This run uses the IHP SG13G2 PDK with a modified .lib file. The gates' delay, capacitance and power values were changed, so the results differ from those of the original IHP SG13G2. The other PDK files (.lef, .gds, wire RC) are unchanged.

`src/rtl/alu_flag_stage.sv`:
```
// alu_flag_stage: execute-stage register and NZCV flag unit that sits behind
// the 32-bit adder. It registers the sum for writeback over a valid/ready
// handshake, evaluates the ARM condition code against the committed flags,
// and updates NZCV for flag-setting instructions.
//
// Optional feature macro: COND_EXEC_EN
//   defined   : full ARM condition evaluation; flags update only on pass.
//   undefined : cond is ignored, every entry passes, no decoder is built.
module alu_flag_stage (
  input  logic        clk,
  input  logic        reset,
  input  logic        in_valid,
  output logic        in_ready,
  input  logic [31:0] result_in,
  input  logic        c_in,
  input  logic        v_in,
  input  logic        set_flags,
  input  logic [3:0]  cond,
  output logic        out_valid,
  input  logic        out_ready,
  output logic [31:0] result_out,
  output logic        cond_pass_out,
  output logic [3:0]  nzcv
);

  // Pipeline register and committed-flag state.
  logic        out_valid_q, out_valid_d;
  logic [31:0] result_q,    result_d;
  logic        cond_pass_q, cond_pass_d;
  logic [3:0]  nzcv_q,      nzcv_d;

  logic accept;
  logic pass;
  logic flag_we;

  // Handshake: the slot is free when empty or being drained this cycle.
  always_comb begin
    in_ready = !reset && (!out_valid_q || out_ready);
    accept   = in_valid && in_ready;
  end

`ifdef COND_EXEC_EN
  typedef enum logic [3:0] {
    COND_EQ = 4'h0, COND_NE = 4'h1, COND_CS = 4'h2, COND_CC = 4'h3,
    COND_MI = 4'h4, COND_PL = 4'h5, COND_VS = 4'h6, COND_VC = 4'h7,
    COND_HI = 4'h8, COND_LS = 4'h9, COND_GE = 4'hA, COND_LT = 4'hB,
    COND_GT = 4'hC, COND_LE = 4'hD, COND_AL = 4'hE, COND_NV = 4'hF
  } cond_e;

  logic flag_n, flag_z, flag_c, flag_v;
  assign {flag_n, flag_z, flag_c, flag_v} = nzcv_q;

  // Condition decoder against the flags left by all earlier instructions.
  always_comb begin
    // NOTE: every combinational output gets a default before the case so no
    // path can leave it unassigned and infer a latch.
    pass = 1'b0;
    unique case (cond_e'(cond))
      COND_EQ: pass = flag_z;
      COND_NE: pass = !flag_z;
      COND_CS: pass = flag_c;
      COND_CC: pass = !flag_c;
      COND_MI: pass = flag_n;
      COND_PL: pass = !flag_n;
      COND_VS: pass = flag_v;
      COND_VC: pass = !flag_v;
      COND_HI: pass = flag_c && !flag_z;
      COND_LS: pass = !flag_c || flag_z;
      COND_GE: pass = (flag_n == flag_v);
      COND_LT: pass = (flag_n != flag_v);
      COND_GT: pass = !flag_z && (flag_n == flag_v);
      COND_LE: pass = flag_z || (flag_n != flag_v);
      COND_AL: pass = 1'b1;
      COND_NV: pass = 1'b0;
      default: pass = 1'b0;
    endcase
  end
`else
  // Without conditional execution every instruction passes unconditionally.
  logic unused_cond;
  assign unused_cond = ^cond;
  assign pass        = 1'b1;
`endif

  // Next-state: capture on accept, retire on consume, flags on passing S-ops.
  always_comb begin
    out_valid_d = out_valid_q;
    result_d    = result_q;
    cond_pass_d = cond_pass_q;
    nzcv_d      = nzcv_q;
    flag_we     = accept && pass && set_flags;

    if (accept) begin
      out_valid_d = 1'b1;
      result_d    = result_in;
      cond_pass_d = pass;
    end else if (out_ready) begin
      // Entry consumed with nothing behind it; data fields keep stale values.
      out_valid_d = 1'b0;
    end

    if (flag_we) begin
      nzcv_d = {result_in[31], (result_in == 32'h0), c_in, v_in};
    end
  end

  // State register with synchronous reset that dominates everything else.
  always_ff @(posedge clk) begin
    // NOTE: the datapath registers are reset too because the reset values of
    // result_out and cond_pass_out are architecturally visible.
    if (reset) begin
      out_valid_q <= 1'b0;
      result_q    <= 32'h0;
      cond_pass_q <= 1'b0;
      nzcv_q      <= 4'b0000;
    end else begin
      // NOTE: non-blocking assignments so all state updates see the same
      // pre-edge values, independent of statement order.
      out_valid_q <= out_valid_d;
      result_q    <= result_d;
      cond_pass_q <= cond_pass_d;
      nzcv_q      <= nzcv_d;
    end
  end

  assign out_valid     = out_valid_q;
  assign result_out    = result_q;
  assign cond_pass_out = cond_pass_q;
  assign nzcv          = nzcv_q;

endmodule
```
`config.mk`:
```
export PLATFORM = ihp-sg13g2
export DESIGN_NAME = alu_flag_stage
export DESIGN_NICKNAME = d
export VERILOG_FILES = /design/src/rtl/alu_flag_stage.sv
export SDC_FILE = /design/constraint.sdc
export NUM_CORES = 1
export LEC_CHECK = 0
export CORE_MARGIN = 25
export CORE_UTILIZATION = 54
export DETAILED_ROUTE_END_ITERATION = 8
export DONT_BUFFER_PORTS = 1
export GPL_TIMING_DRIVEN = 1
export LIB_FILES = /design/modified/sg13g2_stdcell_typ_1p20V_25C.lib
export PLACE_DENSITY = 0.84
export SLEW_MARGIN = 25
export SYNTH_ARGS = -nofsm -noshare
export SYNTH_HDL_FRONTEND = slang
export SYNTH_SLANG_ARGS = --single-unit
```
`constraint.sdc`:
```
create_clock -name clk -period 0.95 [get_ports clk]
set_clock_uncertainty 0.2 [all_clocks]
set_input_delay 0.1425 -clock clk [delete_from_list [all_inputs] [get_ports clk]]
set_output_delay 0.1425 -clock clk [all_outputs]
set_load 0.1 [all_outputs]
```
`ihp-sg13g2_excerpts/config.mk`:
```
# From ihp-sg13g2/config.mk (excerpt)
# A value set with ?= is a default, which the design's own settings replace.
export DONT_USE_CELLS += \
sg13g2_lgcp_1 \
sg13g2_sighold \
sg13g2_slgcp_1 \
sg13g2_dfrbp_2
export IO_PLACER_V ?= Metal2
export IO_PLACER_H ?= Metal3
export CORE_MARGIN ?= 17.5
export PLACE_DENSITY ?= 0.65
export MIN_ROUTING_LAYER    ?= Metal2
export MAX_ROUTING_LAYER    ?= Metal5
```
`ihp-sg13g2_excerpts/tech.lef`:
```
# From ihp-sg13g2/lef/sg13g2_tech.lef (excerpt)
LAYER Metal2
  TYPE ROUTING ;
  DIRECTION VERTICAL ;
  PITCH 0.48 ;
  WIDTH 0.20 ;
END Metal2
LAYER Metal3
  TYPE ROUTING ;
  DIRECTION HORIZONTAL ;
  PITCH 0.42 ;
  WIDTH 0.20 ;
END Metal3
LAYER Metal4
  TYPE ROUTING ;
  DIRECTION VERTICAL ;
  PITCH 0.48 ;
  WIDTH 0.20 ;
END Metal4
LAYER Metal5
  TYPE ROUTING ;
  DIRECTION HORIZONTAL ;
  PITCH 0.42 ;
  WIDTH 0.20 ;
END Metal5
# From ihp-sg13g2/lef/sg13g2_stdcell.lef (excerpt)
SITE CoreSite
  CLASS CORE ;
  SIZE 0.48 BY 3.78 ;
END CoreSite
```
`ihp-sg13g2_excerpts/setRC.tcl`:
```
# From ihp-sg13g2/setRC.tcl (excerpt)
# Resistance in kohm and capacitance in pF, per um of wire. Final timing uses extracted values instead.
set_layer_rc -layer Metal2 -resistance 2.53519E-03 -capacitance 1.69121E-04
set_layer_rc -layer Metal3 -resistance 1.54329E-03 -capacitance 1.82832E-04
set_layer_rc -layer Metal4 -resistance 6.31424E-04 -capacitance 1.66454E-04
set_layer_rc -layer Metal5 -resistance 6.84051E-04 -capacitance 8.57431E-05
set_wire_rc -signal -resistance 2.07259E-03 -capacitance 1.73072E-04
set_wire_rc -clock -resistance 2.48603E-03 -capacitance 1.44812E-04
```
`ihp-sg13g2_excerpts/modified/cells.lib`:
```
/* modified .lib (not the original values) */
/* An excerpt, not the whole library; the values are the modified ones that the flow read. It holds,
   for a selection of cell families, the type with the most total area after synthesis of the first
   run. Some cells of the worst setup path after synthesis of the first run are included. Some of
   that path's arcs have their delay table, with only the index points near the path's slews and
   loads. The other tables are samples, cut to their first index points. Everything else is left
   out. */
/* /design/modified/sg13g2_stdcell_typ_1p20V_25C.lib (modified) */
library (sg13g2_stdcell_typ_1p20V_25C) {
  delay_model : table_lookup;
  capacitive_load_unit (1,pf);
  leakage_power_unit : "1pW";
  time_unit : "1ns";
  voltage_unit : "1V";
  nom_voltage : 1.2;
  power_lut_template (POWER_7x7ds1) {
    variable_1 : input_transition_time;
    variable_2 : total_output_net_capacitance;
  }
  lu_table_template (TIMING_DELAY_7x7ds1) {
    variable_1 : input_net_transition;
    variable_2 : total_output_net_capacitance;
  }
  power_lut_template (passive_POWER_7x1ds1) {
    variable_1 : input_transition_time;
  }
  cell (sg13g2_a21oi_1) {
    area : 9.072;
    cell_leakage_power : 73.2653;
    pin (Y) {
      direction : "output";
      function : "!((A1*A2)+B1)";
      timing () {
        related_pin : "A1";
        timing_sense : negative_unate;
        timing_type : combinational;
        cell_rise (TIMING_DELAY_7x7ds1) {
          index_1 ("0.0186, 0.0966, 0.174");
          index_2 ("0.001, 0.0234, 0.039");
          values ( \
            "0.0281461, 0.107222, 0.161242", \
            "0.0435887, 0.126697, 0.180971", \
            "0.052042, 0.143071, 0.198036" \
          );
        }
      }
    }
    pin (A1) {
      direction : "input";
      capacitance : 0.00343587;
      rise_capacitance : 0.00340395;
      fall_capacitance : 0.00346779;
    }
    pin (A2) {
      direction : "input";
      capacitance : 0.00347642;
      rise_capacitance : 0.00352923;
      fall_capacitance : 0.0034236;
    }
    pin (B1) {
      direction : "input";
      capacitance : 0.00328125;
      rise_capacitance : 0.00336163;
      fall_capacitance : 0.00320088;
    }
  }
  cell (sg13g2_and4_1) {
    area : 14.5152;
    cell_leakage_power : 115.451;
    pin (X) {
      direction : "output";
      function : "(A*B*C*D)";
      timing () {
        related_pin : "A";
        timing_sense : positive_unate;
        timing_type : combinational;
        cell_rise (TIMING_DELAY_7x7ds1) {
          index_1 ("0.0186, 0.0966");
          index_2 ("0.001, 0.0234, 0.039");
          values ( \
            "0.112645, 0.194683, 0.239796", \
            "0.142421, 0.225139, 0.270171" \
          );
        }
      }
    }
    pin (A) {
      direction : "input";
      capacitance : 0.00286742;
      rise_capacitance : 0.00285124;
      fall_capacitance : 0.0028836;
    }
    pin (B) {
      direction : "input";
      capacitance : 0.00301991;
      rise_capacitance : 0.00306161;
      fall_capacitance : 0.00297819;
    }
    pin (C) {
      direction : "input";
      capacitance : 0.00301434;
      rise_capacitance : 0.00306731;
      fall_capacitance : 0.00296137;
    }
    pin (D) {
      direction : "input";
      capacitance : 0.00302397;
      rise_capacitance : 0.00308837;
      fall_capacitance : 0.00295956;
    }
  }
  cell (sg13g2_buf_8) {
    area : 23.5872;
    cell_leakage_power : 664.982;
    pin (X) {
      direction : "output";
      function : "A";
      timing () {
        related_pin : "A";
        timing_sense : positive_unate;
        timing_type : combinational;
        cell_rise (TIMING_DELAY_7x7ds1) {
          index_1 ("0.0186, 0.0966");
          index_2 ("0.001, 0.1872");
          values ( \
            "0.0430202, 0.0991075", \
            "0.0721324, 0.129125" \
          );
        }
      }
    }
    pin (A) {
      direction : "input";
      capacitance : 0.0122491;
      rise_capacitance : 0.0124537;
      fall_capacitance : 0.0120445;
    }
  }
  cell (sg13g2_dfrbpq_1) {
    area : 48.9888;
    cell_leakage_power : 316.52;
    pin (Q) {
      direction : "output";
      function : "IQ";
      timing () {
        related_pin : "CLK";
        timing_sense : non_unate;
        timing_type : rising_edge;
        cell_fall (TIMING_DELAY_7x7ds1) {
          index_1 ("0.0186, 0.0966");
          index_2 ("0.0648, 0.108, 0.18");
          values ( \
            "0.345988, 0.455921, 0.638771", \
            "0.389506, 0.499266, 0.682646" \
          );
        }
      }
    }
    pin (CLK) {
      direction : "input";
      capacitance : 0.0034898;
      rise_capacitance : 0.00374138;
      fall_capacitance : 0.00319628;
      internal_power () {
        rise_power (passive_POWER_7x1ds1) {
          index_1 ("0.0186, 0.0966");
          values ( \
            "0.00972118, 0.00938124" \
          );
        }
      }
    }
    pin (D) {
      direction : "input";
      capacitance : 0.00178872;
      rise_capacitance : 0.00177601;
      fall_capacitance : 0.00180145;
    }
    pin (RESET_B) {
      direction : "input";
      capacitance : 0.00640919;
      rise_capacitance : 0.0064217;
      fall_capacitance : 0.00639876;
    }
    ff (IQ,IQN) {
      clear : "RESET_B'";
      clocked_on : "CLK";
      next_state : "D";
    }
  }
  cell (sg13g2_inv_8) {
    area : 18.144;
    cell_leakage_power : 508.841;
    pin (Y) {
      direction : "output";
      function : "!(A)";
      timing () {
        related_pin : "A";
        timing_sense : negative_unate;
        timing_type : combinational;
        cell_rise (TIMING_DELAY_7x7ds1) {
          index_1 ("0.0186, 0.0966");
          index_2 ("0.001, 0.1872, 0.312");
          values ( \
            "0.0138819, 0.0719337, 0.108868", \
            "0.0255422, 0.107963, 0.146391" \
          );
        }
      }
    }
    pin (A) {
      direction : "input";
      capacitance : 0.033676;
      rise_capacitance : 0.0342782;
      fall_capacitance : 0.033074;
    }
  }
  cell (sg13g2_mux2_1) {
    area : 18.144;
    cell_leakage_power : 199.535;
    pin (X) {
      direction : "output";
      function : "(!S*A0)+(S*A1)";
      timing () {
        related_pin : "A0";
        timing_sense : positive_unate;
        timing_type : combinational;
        cell_rise (TIMING_DELAY_7x7ds1) {
          index_1 ("0.0186, 0.0966, 0.174");
          index_2 ("0.001, 0.0234");
          values ( \
            "0.0474351, 0.0898365", \
            "0.068758, 0.111359", \
            "0.083268, 0.126405" \
          );
        }
      }
    }
    pin (A0) {
      direction : "input";
      capacitance : 0.00358691;
      rise_capacitance : 0.00364168;
      fall_capacitance : 0.00353212;
    }
    pin (A1) {
      direction : "input";
      capacitance : 0.00372115;
      rise_capacitance : 0.0037757;
      fall_capacitance : 0.00366659;
    }
    pin (S) {
      direction : "input";
      capacitance : 0.0065149;
      rise_capacitance : 0.0065746;
      fall_capacitance : 0.0064552;
    }
  }
  cell (sg13g2_nand2_1) {
    area : 7.2576;
    cell_leakage_power : 42.2477;
    pin (Y) {
      direction : "output";
      function : "!(A*B)";
      timing () {
        related_pin : "A";
        timing_sense : negative_unate;
        timing_type : combinational;
        cell_rise (TIMING_DELAY_7x7ds1) {
          index_1 ("0.0186, 0.0966, 0.174");
          index_2 ("0.001, 0.0234");
          values ( \
            "0.0161298, 0.0616708", \
            "0.031031, 0.0919542", \
            "0.0384673, 0.115949" \
          );
        }
      }
      internal_power () {
        related_pin : "B";
        rise_power (POWER_7x7ds1) {
          index_1 ("0.0186, 0.0966, 0.174");
          index_2 ("0.001, 0.0234, 0.039");
          values ( \
            "0.00117007, 0.00125857, 0.00124377", \
            "0.00107857, 0.00117692, 0.00118003", \
            "0.00114835, 0.00113993, 0.00116218" \
          );
        }
      }
    }
    pin (A) {
      direction : "input";
      capacitance : 0.00352083;
      rise_capacitance : 0.00357172;
      fall_capacitance : 0.00346995;
    }
    pin (B) {
      direction : "input";
      capacitance : 0.00363331;
      rise_capacitance : 0.00377716;
      fall_capacitance : 0.00348944;
    }
  }
  cell (sg13g2_nor2_1) {
    area : 7.2576;
    pin (Y) {
      direction : "output";
      function : "!(A+B)";
      timing () {
        related_pin : "B";
        timing_sense : negative_unate;
        timing_type : combinational;
        cell_rise (TIMING_DELAY_7x7ds1) {
          index_1 ("0.0186, 0.0966");
          index_2 ("0.039, 0.0648, 0.108");
          values ( \
            "0.178004, 0.280266, 0.451562", \
            "0.202433, 0.305089, 0.476673" \
          );
        }
      }
    }
    pin (A) {
      direction : "input";
      capacitance : 0.00425695;
      rise_capacitance : 0.00421705;
      fall_capacitance : 0.00429685;
    }
    pin (B) {
      direction : "input";
      capacitance : 0.00408668;
      rise_capacitance : 0.00418988;
      fall_capacitance : 0.00398348;
    }
  }
  cell (sg13g2_nor2b_1) {
    area : 9.072;
    pin (Y) {
      direction : "output";
      function : "!(A+!B_N)";
      timing () {
        related_pin : "B_N";
        timing_sense : positive_unate;
        timing_type : combinational;
        cell_fall (TIMING_DELAY_7x7ds1) {
          index_1 ("0.3294, 0.6408");
          index_2 ("0.001, 0.0234");
          values ( \
            "0.0978392, 0.138396", \
            "0.124306, 0.168136" \
          );
        }
      }
    }
    pin (A) {
      direction : "input";
      capacitance : 0.00409287;
      rise_capacitance : 0.00419633;
      fall_capacitance : 0.00398941;
    }
    pin (B_N) {
      direction : "input";
      capacitance : 0.0031723;
      rise_capacitance : 0.00321458;
      fall_capacitance : 0.00313004;
    }
  }
  cell (sg13g2_nor4_1) {
    area : 10.8864;
    cell_leakage_power : 64.8452;
    pin (Y) {
      direction : "output";
      function : "!(A+B+C+D)";
    }
    pin (A) {
      direction : "input";
      capacitance : 0.00418145;
      rise_capacitance : 0.00413336;
      fall_capacitance : 0.00422953;
    }
    pin (B) {
      direction : "input";
      capacitance : 0.0042042;
      rise_capacitance : 0.00419142;
      fall_capacitance : 0.00421697;
    }
    pin (C) {
      direction : "input";
      capacitance : 0.00416126;
      rise_capacitance : 0.00418064;
      fall_capacitance : 0.00414187;
    }
    pin (D) {
      direction : "input";
      capacitance : 0.00396563;
      rise_capacitance : 0.00409424;
      fall_capacitance : 0.00383702;
    }
  }
  cell (sg13g2_o21ai_1) {
    area : 9.072;
    cell_leakage_power : 143.103;
    pin (Y) {
      direction : "output";
      function : "!((A1+A2)*B1)";
      timing () {
        related_pin : "A1";
        timing_sense : negative_unate;
        timing_type : combinational;
        cell_rise (TIMING_DELAY_7x7ds1) {
          index_1 ("0.0186, 0.0966");
          index_2 ("0.001, 0.0234");
          values ( \
            "0.0441154, 0.147594", \
            "0.0629299, 0.168981" \
          );
        }
      }
      internal_power () {
        related_pin : "B1";
        rise_power (POWER_7x7ds1) {
          index_1 ("0.0186, 0.0966");
          index_2 ("0.001, 0.0234");
          values ( \
            "0.000932116, 0.00121478", \
            "0.000847703, 0.00108487" \
          );
        }
      }
    }
    pin (A1) {
      direction : "input";
      capacitance : 0.00374242;
      rise_capacitance : 0.00384524;
      fall_capacitance : 0.0036396;
    }
    pin (A2) {
      direction : "input";
      capacitance : 0.00370807;
      rise_capacitance : 0.00391557;
      fall_capacitance : 0.00350056;
    }
    pin (B1) {
      direction : "input";
      capacitance : 0.00356269;
      rise_capacitance : 0.00366258;
      fall_capacitance : 0.0034628;
    }
  }
  cell (sg13g2_tiehi) {
    area : 7.2576;
    cell_leakage_power : 43.5496;
    pin (L_HI) {
      direction : "output";
      function : "1";
    }
  }
}
```
The following results are with the modified .lib, not the original.
==> Cells and area after synthesis of the first run, for the excerpt's cell types <==
{ "synth_cells_by_type": {"columns": ["lib_cell", "n", "area_um2"], "rows": [
  ["dfrbpq_1", 38, 1861.6],
  ["nand2_1", 66, 479.0],
  ["o21ai_1", 33, 299.4],
  ["nor4_1", 7, 76.2],
  ["buf_8", 3, 70.8],
  ["a21oi_1", 3, 27.2],
  ["inv_8", 1, 18.1],
  ["mux2_1", 1, 18.1],
  ["and4_1", 1, 14.5],
  ["nor2_1", 2, 14.5],
  ["nor2b_1", 1, 9.1],
  ["tiehi", 1, 7.3],
  ["types not in the excerpt (11)", 19, 181.4],
  ["all cells", 176, 3077.2]
]} }

==> Slew, load and delay along the worst setup path after synthesis of the first run <==
No wires, ideal clock.
{ "synth_path_start": {"path_type": "register to output", "launch_clock_arrival_ns": 0.0000} }
{ "synth_arcs": {"columns": ["lib_cell", "arc", "edges", "in_slew_ns", "fanout", "load_pF", "arc_delay_ns"], "rows": [
  ["dfrbpq_1", "CLK -> Q", "rise -> fall", 0.0000, 3, 0.1067, 0.4422],
  ["nor2b_1", "B_N -> Y", "fall -> fall", 0.3764, 2, 0.0115, 0.1212],
  ["nor2_1", "B -> Y", "fall -> rise", 0.0394, 1, 0.1000, 0.4265]
]} }
{ "synth_path_end": {"arrival_ns": 0.9899, "t_required_ns": 0.6075, "setup_slack_ns": -0.3824} }

The following results are with the modified .lib, not the original.
==> results of run 1 <==
-- Yosys cell counts (all sizes together) --
master / instances
a21o: 1
a21oi: 3
and2: 1
and3: 1
and4: 1
buf: 10
dfrbpq: 38
inv: 2
mux2: 1
nand2: 66
nand2b: 1
nand3: 3
nand4: 2
nor2: 2
nor2b: 1
nor3: 2
nor4: 7
o21ai: 33
tiehi: 1
-- logic make-up after synthesis --
kind of cell	synth area share [%]
AOI/OAI and AO/OA	11.0
buffers and inverters	4.95
DFF	60.5
muxes	0.590
other	0.236
and+or+nand+nor	22.7
-- timing repair --
action,4_1_cts
pin swaps,26
setup buffers,3
gates resized for setup,62
hold endpoints to repair,37
endpoints found under the setup margin,34
hold buffers,11
-- metrics by stage --
step	util, %	area (um2)	instances
2_1_floorplan	-	3400	213
3_3_place_gp	71.0	3820	267
3_5_place_dp	71.0	3820	267
4_1_cts	85.8	4620	297
==> results.toml, run 1 <==
[status]
outcome = "aborted with a tool error"
lastStage = "global routing"
stop_error = "[ERROR DPL-0038] Utilization greater than 100%, impossible to legalize"

[clock_network]
clock-sinks = 38
root_buffer = "buf_4"
htreeDepth = 3
cts-buffers-inserted = 9
clk_path_buf_depth = 2

[timing]
repair-timing-grt-worst-ep = "in_ready"
worst_endpoint_kind = "top-level output"

[die]
ioPinCount = 82
start_util_pct = 57.2
dieWidth_um = 125
num_rows = 19
die_h_um = 125

[synthesis]
yosysTopAreaCell = "dfrbpq_1"
synthesis.area_um2 = 3080
synth-seq-area-share_pct = 60.5
yosysWarnings = 1
synthCells = 176
syn_area_per_cell_um2 = 17.5
synth_area_leaders = "dfrbpq_1 (60%), nand2_1 (16%), o21ai_1 (9.7%), nor4_1 (2.5%), buf_8 (2.3%)"
netlist-cell-type-count = 23
synth_seq_cells = 38
synth_top_area_share_pct = 60.5

[place]
place_congestion = 0.551
port_buffers = 0
post-place-ws_ns = -0.0591
dp_hpwl_mm = 6.29

[grt]
grt_max_degree = 9
==> run 2, diff against run 1 <==
--- a/config.mk
+++ b/config.mk
@@ -5,13 +5,13 @@
 export SDC_FILE = /design/constraint.sdc
 export NUM_CORES = 1
 export LEC_CHECK = 0
-export CORE_MARGIN = 25
-export CORE_UTILIZATION = 54
+export CORE_AREA = 25 25 116 119
 export DETAILED_ROUTE_END_ITERATION = 8
+export DIE_AREA = 0 0 141 144
 export DONT_BUFFER_PORTS = 1
 export GPL_TIMING_DRIVEN = 1
 export LIB_FILES = /design/modified/sg13g2_stdcell_typ_1p20V_25C.lib
-export PLACE_DENSITY = 0.84
+export PLACE_DENSITY_LB_ADDON = 0.15
 export SLEW_MARGIN = 25
 export SYNTH_ARGS = -nofsm -noshare
 export SYNTH_HDL_FRONTEND = slang
==> constraint.sdc (replaced) <==
create_clock -name clk -period 1.23 [get_ports clk]
set_clock_uncertainty 0.2 [all_clocks]
set_input_delay 0.1845 -clock clk [delete_from_list [all_inputs] [get_ports clk]]
set_output_delay 0.1845 -clock clk [all_outputs]
set_load 0.1 [all_outputs]
The following results are with the modified .lib, not the original.
==> results.toml, run 2 <==
[die]
start_util_pct = 37.6
num_rows = 24
dieWidth_um = 141
die_area_um2 = 20300
ioPinCount = 82
die_h_um = 144
core-area_um2 = 8190
nWellTaps = 0

[critical_path]
end_kind = "flop"
worstPathCellList = "dlygate4sd3_1 -> inv_8 -> buf_2 -> buf_1 -> nand2_1 -> o21ai_1"
startpoint = "reset"
slowest_stage = "dlygate4sd3_1"
critPathKind = "in2reg"
startpoint_type = "input port"
critPathRequiredTime_ns = 1.07
cp.arrival_ns = 0.99
cp_max_fo = 8
r2r-start = "out_valid"
cpPeakStageDelay_ns = 0.37

[drt]
viasPerCell = 5.04
wirelength_mm = 7.96
wl_metal2_mm = 4.75
route.metal4.wl_um = 93
wl_per_cell_um = 25.3
firstDrtPassIters = 4
drtIter0Drc = 72
wl_metal3_mm = 3.12
postRouteAntennaNets = 0
drcViolationCount = 0
vias = 1581

[clock_network]
tritoncts = "done"
clk_path_buf_depth = 2
clkTransAtPathRegs_ns = 0.04
cts-buffers-inserted = 9
clk_latency_ns = 0.18
cts_setup_buffers = 0
root_buffer = "buf_4"
clock-sinks = 38
htreeDepth = 3

[timing]
fin_crit_ns = 1.15
finalSetupViolCount = 0
relSlewSlack_pct = 86.7
finalHoldViolCount = 0
hold_slack_ns = 0.00381
rsz0062_at_grt = "no"
fin_crit_sh_pct = 93.5
drv_slew = 0
worst_pin_slew_ns = 0.334
setup_ws_ns = 0.0801
fmax_ghz = 0.870
drv_fanout = 0
timing.setup.tns_ns = 0

[power_and_ir_drop]
finalPower_mw = 2.64
p_leak_nw = 196
vdd_drop_max_uv = 3800
pwr_density_cell_nw_per_um2 = 583

[finish]
largest_reg_flops = 32
synthToLayoutAreaGrowth_pct = 46.9
final_common_cell = "nand2_1"
fin_nets = 352
layout-drive-gt1-share_pct = 17.8
fin_cells = 314
mostFrequentLayoutCells = "nand2_1 (66), buf_2 (42), tiehi (38), dlygate4sd3_1 (38), dfrbpq_1 (37)"
antenna_cells = 0

[grt]
grt_pass1_wl_mm = 11.6
grt_pass1_vias = 1632
antenna_found_initial = 0
grt_usage_pct = 5.42
grt_max_degree = 9
grt_overflow = 0

[place]
place_congestion = 0.524
dp_hpwl_mm = 6.20
port_buffers = 0
post-place-ws_ns = 0.169
dp.cells = 260

[synthesis]
synth.most_common_cell = "nand2_1"
synth_common_cells = "nand2_1 (66), dfrbpq_1 (38), o21ai_1 (33), nor4_1 (7), buf_1 (6)"
synthCells = 176
synth_area_leaders = "dfrbpq_1 (60%), nand2_1 (16%), o21ai_1 (9.7%), nor4_1 (2.5%), buf_8 (2.3%)"
synthesis.area_um2 = 3080
synth_top_area_share_pct = 60.5
yosysTopAreaCell = "dfrbpq_1"
syn_area_per_cell_um2 = 17.5
ys.flop_type = "dfrbpq_1"
yosysWarnings = 1
netlist-cell-type-count = 23
synth-seq-area-share_pct = 60.5
synth_seq_cells = 38

[min_path]
hp-class = "in2reg"
hold_start = "reset"

[flow_run]
maxCapViolCount = 0

[status]
outcome = "complete, no violations"
## run 2: final timing paths
| path | to | slack, ns | cells past startpoint |
|---|---|---|---|
| max | result_out[8] | 0.08 | 6 |
| min | nzcv[2] | 0.004 | 4 |
| max reg2reg | result_out[5] | 0.16 | 6 |
| min reg2reg | result_out[21] | 0.10 | 2 |
## run 2: critical path: cells and delay by family
| family | cells | cell delay [ns] |
|---|---|---|
| compound gates | 1 | 0.07 |
| simple gates | 1 | 0.06 |
| buf+inv | 4 | 0.68 |
## run 2: layer usage
| metal | vias up | share of wire, % | GRT usage [%] |
|---|---|---|---|
| Metal1 | 855 | - | - |
| Metal2 | 702 | 60 | 14.7 |
| Metal3 | 24 | 39 | 7.69 |
| Metal4 | 0 | 1.2 | 0 |
| Metal5 | - | 0 | 0 |
## run 2: report_power, final
| group | total (mW) | switching (mW) | internal, mW |
|---|---|---|---|
| Clock | 0.560 | 0.365 | 0.194 |
| Sequential | 1.58 | 0.0298 | 1.56 |
| Combinational | 0.492 | 0.408 | 0.0835 |
| Total | 2.64 | 0.804 | 1.83 |
## run 2: kinds of logic (layout without fill, tap and decap cells)
logic type	count (synthesis)	in the layout	synth area share, %
multiplexers	1	1	0.590
AND/OR/NAND/NOR	87	87	22.7
flip-flops	38	38	60.5
AO/OA/AOI/OAI	37	37	11.0
other	1	38	0.236
buffers and inverters	12	113	4.95
## run 2: area by class of cell
class                      instances  area [um2]
fill                             471        3670
sequential                        38        1860
timing repair buffer              95        1110
multi-input combinational        125        1060
tie                               38         276
clock buffer                      16         185
inverter                           2        23.6
## run 2: repair_timing
action                     CTS  global route
hold buffers                38             0
setup endpoints to repair    0             0
hold endpoints to repair    37             0
resized for setup            0             0
## run 2: through the flow
| stage | area (um2) | utilization [%] |
|---|---|---|
| 6_report | 4520 | 55.2 |
| 3_3_place_gp | 3720 | 45.4 |
| 3_5_place_dp | 3720 | 45.4 |
| 4_1_cts | 4520 | 55.2 |
| 2_1_floorplan | 3350 | - |
| 5_1_grt | 4520 | 55.2 |
Note: power is estimated with default switching activity, not from simulation.
==> run 3, diff against run 2 <==
--- a/config.mk
+++ b/config.mk
@@ -12,6 +12,7 @@
 export GPL_TIMING_DRIVEN = 1
 export LIB_FILES = /design/modified/sg13g2_stdcell_typ_1p20V_25C.lib
 export PLACE_DENSITY_LB_ADDON = 0.15
+export RECOVER_POWER = 50
 export SLEW_MARGIN = 25
 export SYNTH_ARGS = -nofsm -noshare
 export SYNTH_HDL_FRONTEND = slang
The following results are with the modified .lib, not the original.
==> results.toml, run 3 (synthesis gave the netlist of run 2 again) <==
[place]
dpl_cell_area_um2 = 3720
place_congestion = 0.524
dp.cells = 260
port_buffers = 0
dp_hpwl_mm = 6.20

[timing]
drv_fanout = 0
worst_pin_slew_ns = 0.345
relSlewSlack_pct = 86.2
finalHoldViolCount = 0
fin_crit_ns = 1.15
rsz0062_at_grt = "no"
timing.setup.tns_ns = 0
drv_slew = 0
hold_slack_ns = 0.00460
fin_crit_sh_pct = 93.2
fmax_ghz = 0.873
finalSetupViolCount = 0

[critical_path]
startpoint_type = "input port"
critPathKind = "in2reg"
critPathRequiredTime_ns = 1.07
slowest_stage = "dlygate4sd3_1"
worstPathCellList = "dlygate4sd3_1 -> inv_8 -> buf_2 -> buf_1 -> nand2_1 -> o21ai_1"
cp.arrival_ns = 0.98
rrSetupSlack_ns = 0.15
end_kind = "flop"
cpPeakStageDelay_ns = 0.37
cp_max_fo = 8

[drt]
drcViolationCount = 0
drtIter0Drc = 59
postRouteAntennaNets = 0
viasPerCell = 5.00
wl_per_cell_um = 25.3
wirelength_mm = 7.93
vias = 1569
firstDrtPassIters = 4

[grt]
grt_pass1_wl_mm = 11.6
grt_usage_pct = 5.42
grt_overflow = 0
grt_max_degree = 9
antenna_found_initial = 0
grt_pass1_vias = 1632

[flow_run]
maxCapViolCount = 0

[die]
num_rows = 24
nWellTaps = 0
dieWidth_um = 141
ioPinCount = 82
start_util_pct = 37.6
core-area_um2 = 8190
die_area_um2 = 20300
die_h_um = 144

[clock_network]
clk_latency_ns = 0.18
cts_repair_resize_count = 0
tritoncts = "done"
cts-buffers-inserted = 9
root_buffer = "buf_4"
clkTransAtPathRegs_ns = 0.04
clk_path_buf_depth = 2
clock-sinks = 38
htreeDepth = 3

[finish]
layout-drive-gt1-share_pct = 6.05
multi_input_comb_area_um2 = 1060
register_area_um2 = 1860
synthToLayoutAreaGrowth_pct = 44.8
mostFrequentLayoutCells = "nand2_1 (66), buf_1 (58), tiehi (38), dlygate4sd3_1 (38), dfrbpq_1 (37)"
final_area_um2 = 4450
final_common_cell = "nand2_1"
largest_reg_flops = 32
fin_cells = 314
fin_nets = 352
fill_cells = 488
antenna_cells = 0

[min_path]
hp-class = "in2reg"

[power_and_ir_drop]
p_leak_nw = 195
finalPower_mw = 2.62
pwr_density_cell_nw_per_um2 = 589
vdd_drop_max_uv = 3160

[status]
outcome = "complete, no violations"
run 3: cell types whose count changed in the layout (fill, tap and decap cells not counted):
cell	previous run	this run
buf_2	42	5
buf_1	21	58
run 3: per-stage QoR:
stage / utilization (%) / setup WS (ns)
finish: 54.4 / 0.0839
global route: 54.4 / 0.0369
CTS: 55.2 / 0.0879
detailed placement: 45.4 / 0.169
global placement: 45.4 / 0.168
floorplan: - / 0.117
run 3: report_power, final:
part	total, mW	switching (mW)	internal, mW
Clock	0.557	0.363	0.194
Sequential	1.58	0.0283	1.56
Combinational	0.483	0.409	0.0737
Total	2.62	0.800	1.82
run 3: worst max-delay path: cells and delay by family:
kind,cells,cell delay [ns]
simple gates,1,0.06
compound gates,1,0.07
buf+inv,4,0.68
run 3: layout make-up:
class | instances | area share, %
flip-flops and latches | 38 | 41.8
multi-input cells | 125 | 23.8
repair buffers | 95 | 23.5
tie cells | 38 | 6.19
inverters | 2 | 0.530
clock buffers | 16 | 4.15
run 3: routing by layer:
metal   GRT usage, %  wire (um)
Metal3          7.69       3140
Metal5             0          0
Metal2          14.7       4680
Metal4             0        107
run 3: worst paths after layout:
check	from	end	depth (start not counted)
worst min-delay path	reset	nzcv[2]	4
worst min register to register	result_out[22]	result_out[22]	2
worst max register to register	out_valid	result_out[5]	6
worst max-delay path	reset	result_out[8]	6
run 3: timing repair:
item,in CTS,in global routing
hold endpoints to repair,37,0
endpoints found under the setup margin,0,0
setup buffers,0,0
hold buffers,38,0
==> run 4, diff against run 3 <==
--- a/config.mk
+++ b/config.mk
@@ -9,9 +9,10 @@
 export DETAILED_ROUTE_END_ITERATION = 8
 export DIE_AREA = 0 0 141 144
 export DONT_BUFFER_PORTS = 1
+export GPL_ROUTABILITY_DRIVEN = 0
 export GPL_TIMING_DRIVEN = 1
 export LIB_FILES = /design/modified/sg13g2_stdcell_typ_1p20V_25C.lib
-export PLACE_DENSITY_LB_ADDON = 0.15
+export PLACE_DENSITY = 0.54
 export RECOVER_POWER = 50
 export SLEW_MARGIN = 25
 export SYNTH_ARGS = -nofsm -noshare
The following results are with the modified .lib, not the original.
==> results.toml, run 4 (synthesis gave the netlist of run 2 again) <==
[finish]
final_area_um2 = 4460
fin_cells = 315
antenna_cells = 0
largest_reg_flops = 32
fin_nets = 353
layout-drive-gt1-share_pct = 7.30
synthToLayoutAreaGrowth_pct = 45.0
mostFrequentLayoutCells = "nand2_1 (66), buf_1 (54), tiehi (38), dfrbpq_1 (37), dlygate4sd3_1 (37)"
final_common_cell = "nand2_1"

[power_and_ir_drop]
pwr_density_cell_nw_per_um2 = 586
swShare_pct = 30.3
seqPwrFrac_pct = 60.5
clkPwrFrac_pct = 21.1
p_sw_mw = 0.792
vdd_drop_max_uv = 3600
p_int_mw = 1.82
p_comb_share_pct = 18.4
p_leak_nw = 195

[status]
outcome = "complete, no violations"

[min_path]
hp-class = "in2reg"

[drt]
drcViolationCount = 0
wirelength_mm = 7.65
viasPerCell = 4.90
wl_per_cell_um = 24.3
drtIter0Drc = 58
postRouteAntennaNets = 0
firstDrtPassIters = 4
vias = 1545

[timing]
drv_slew = 0
rsz0062_at_grt = "no"
fin_crit_ns = 1.14
finalSetupViolCount = 0
relSlewSlack_pct = 86.4
timing.setup.tns_ns = 0
fmax_ghz = 0.880
worst_pin_slew_ns = 0.341
fin_crit_sh_pct = 92.4
drv_fanout = 0
finalHoldViolCount = 0

[grt]
gr-usage-metal4_pct = 0
grt_usage_pct = 5.45
grt_pass1_wl_mm = 11.6
grt_max_degree = 9
use_metal3_pct = 7.83
grt_overflow = 0
antenna_found_initial = 0
busiest_layer = "Metal2"
grt_pass1_vias = 1607
metal2_usage_pct = 14.7

[place]
dp_hpwl_mm = 5.76
dpl_cell_area_um2 = 3730
dp.cells = 261
port_buffers = 0

[critical_path]
cp.arrival_ns = 0.98
startpoint_type = "input port"
critPathKind = "in2reg"
critPathRequiredTime_ns = 1.07
cp_max_fo = 8
end_kind = "flop"

[clock_network]
clkTransAtPathRegs_ns = 0.03
cts-buffers-inserted = 9
root_buffer = "buf_4"
clk_latency_ns = 0.18
cts_setup_buffers = 0
clock-sinks = 38
htreeDepth = 3
clk_path_buf_depth = 2
tritoncts = "done"

[die]
core-area_um2 = 8190
nWellTaps = 0
num_rows = 24
die_h_um = 144
ioPinCount = 82
start_util_pct = 37.6
dieWidth_um = 141
die_area_um2 = 20300

[flow_run]
maxCapViolCount = 0
==> run 4: changes by cell type in the layout (fill, tap and decap cells not counted), sizes merged <==
cell         delta
buf             +1
dlygate4sd2     +1
dlygate4sd3     -1
==> run 4: final timing paths <==
path                               startpoint             to  slack, ns  depth (start not counted)
worst max-delay path                 in_valid  result_out[5]       0.09                          7
worst min-delay path                    reset        nzcv[2]       0.01                          4
worst max register to register      out_valid  result_out[5]       0.14                          6
worst min register to register  result_out[6]  result_out[6]       0.10                          2
==> run 4: final cells by class <==
type / instances / area, um2
Fill cell: 481 / 3720
Inverter: 2 / 10.9
Timing Repair Buffer: 96 / 1070
Multi-Input combinational cell: 125 / 1060
Sequential cell: 38 / 1860
Clock buffer: 16 / 185
Tie cell: 38 / 276
==> run 4: per-layer routing <==
layer,up-vias,wire [um]
Metal4,2,78
Metal5,-,4
Metal2,670,4460
Metal3,16,3110
Metal1,857,-
==> run 4: timing repair <==
item	in CTS	in global routing
hold endpoints to repair	38	0
gates resized for setup	0	2
setup endpoints to repair	0	8
hold buffers	38	0
==> run 4: critical path, cell delays in order <==
cell and delay, ns:
dlygate4sd3_1 0.28, inv_1 0.05, nor3_2 0.11, buf_2 0.13
buf_1 0.14, nand2_1 0.06, o21ai_1 0.03
==> run 4: metrics by stage <==
step                total power, mW  hold WS (ns)  setup slack (ns)  utilization [%]
floorplan                      1.96        0.0348             0.117                -
global placement               2.04        0.0399             0.154             45.5
detailed placement             2.04        0.0405             0.144             45.5
CTS                            2.65        0.0165            0.0158             55.4
global route                   2.75        0.0215            0.0732             54.5
finish                         2.62        0.0141            0.0936             54.5
==> run 4: power groups by stage <==
| stage | Clock (mW) | Sequential, mW | Combinational, mW |
|---|---|---|---|
| 4_1_cts | 0.575 | 1.58 | 0.496 |
| 3_3_place_gp | 0 | 1.60 | 0.438 |
| 2_1_floorplan | 0 | 1.87 | 0.0968 |
| 5_1_grt | 0.649 | 1.59 | 0.514 |
| 3_5_place_dp | 0 | 1.60 | 0.440 |
| 6_report | 0.553 | 1.58 | 0.481 |
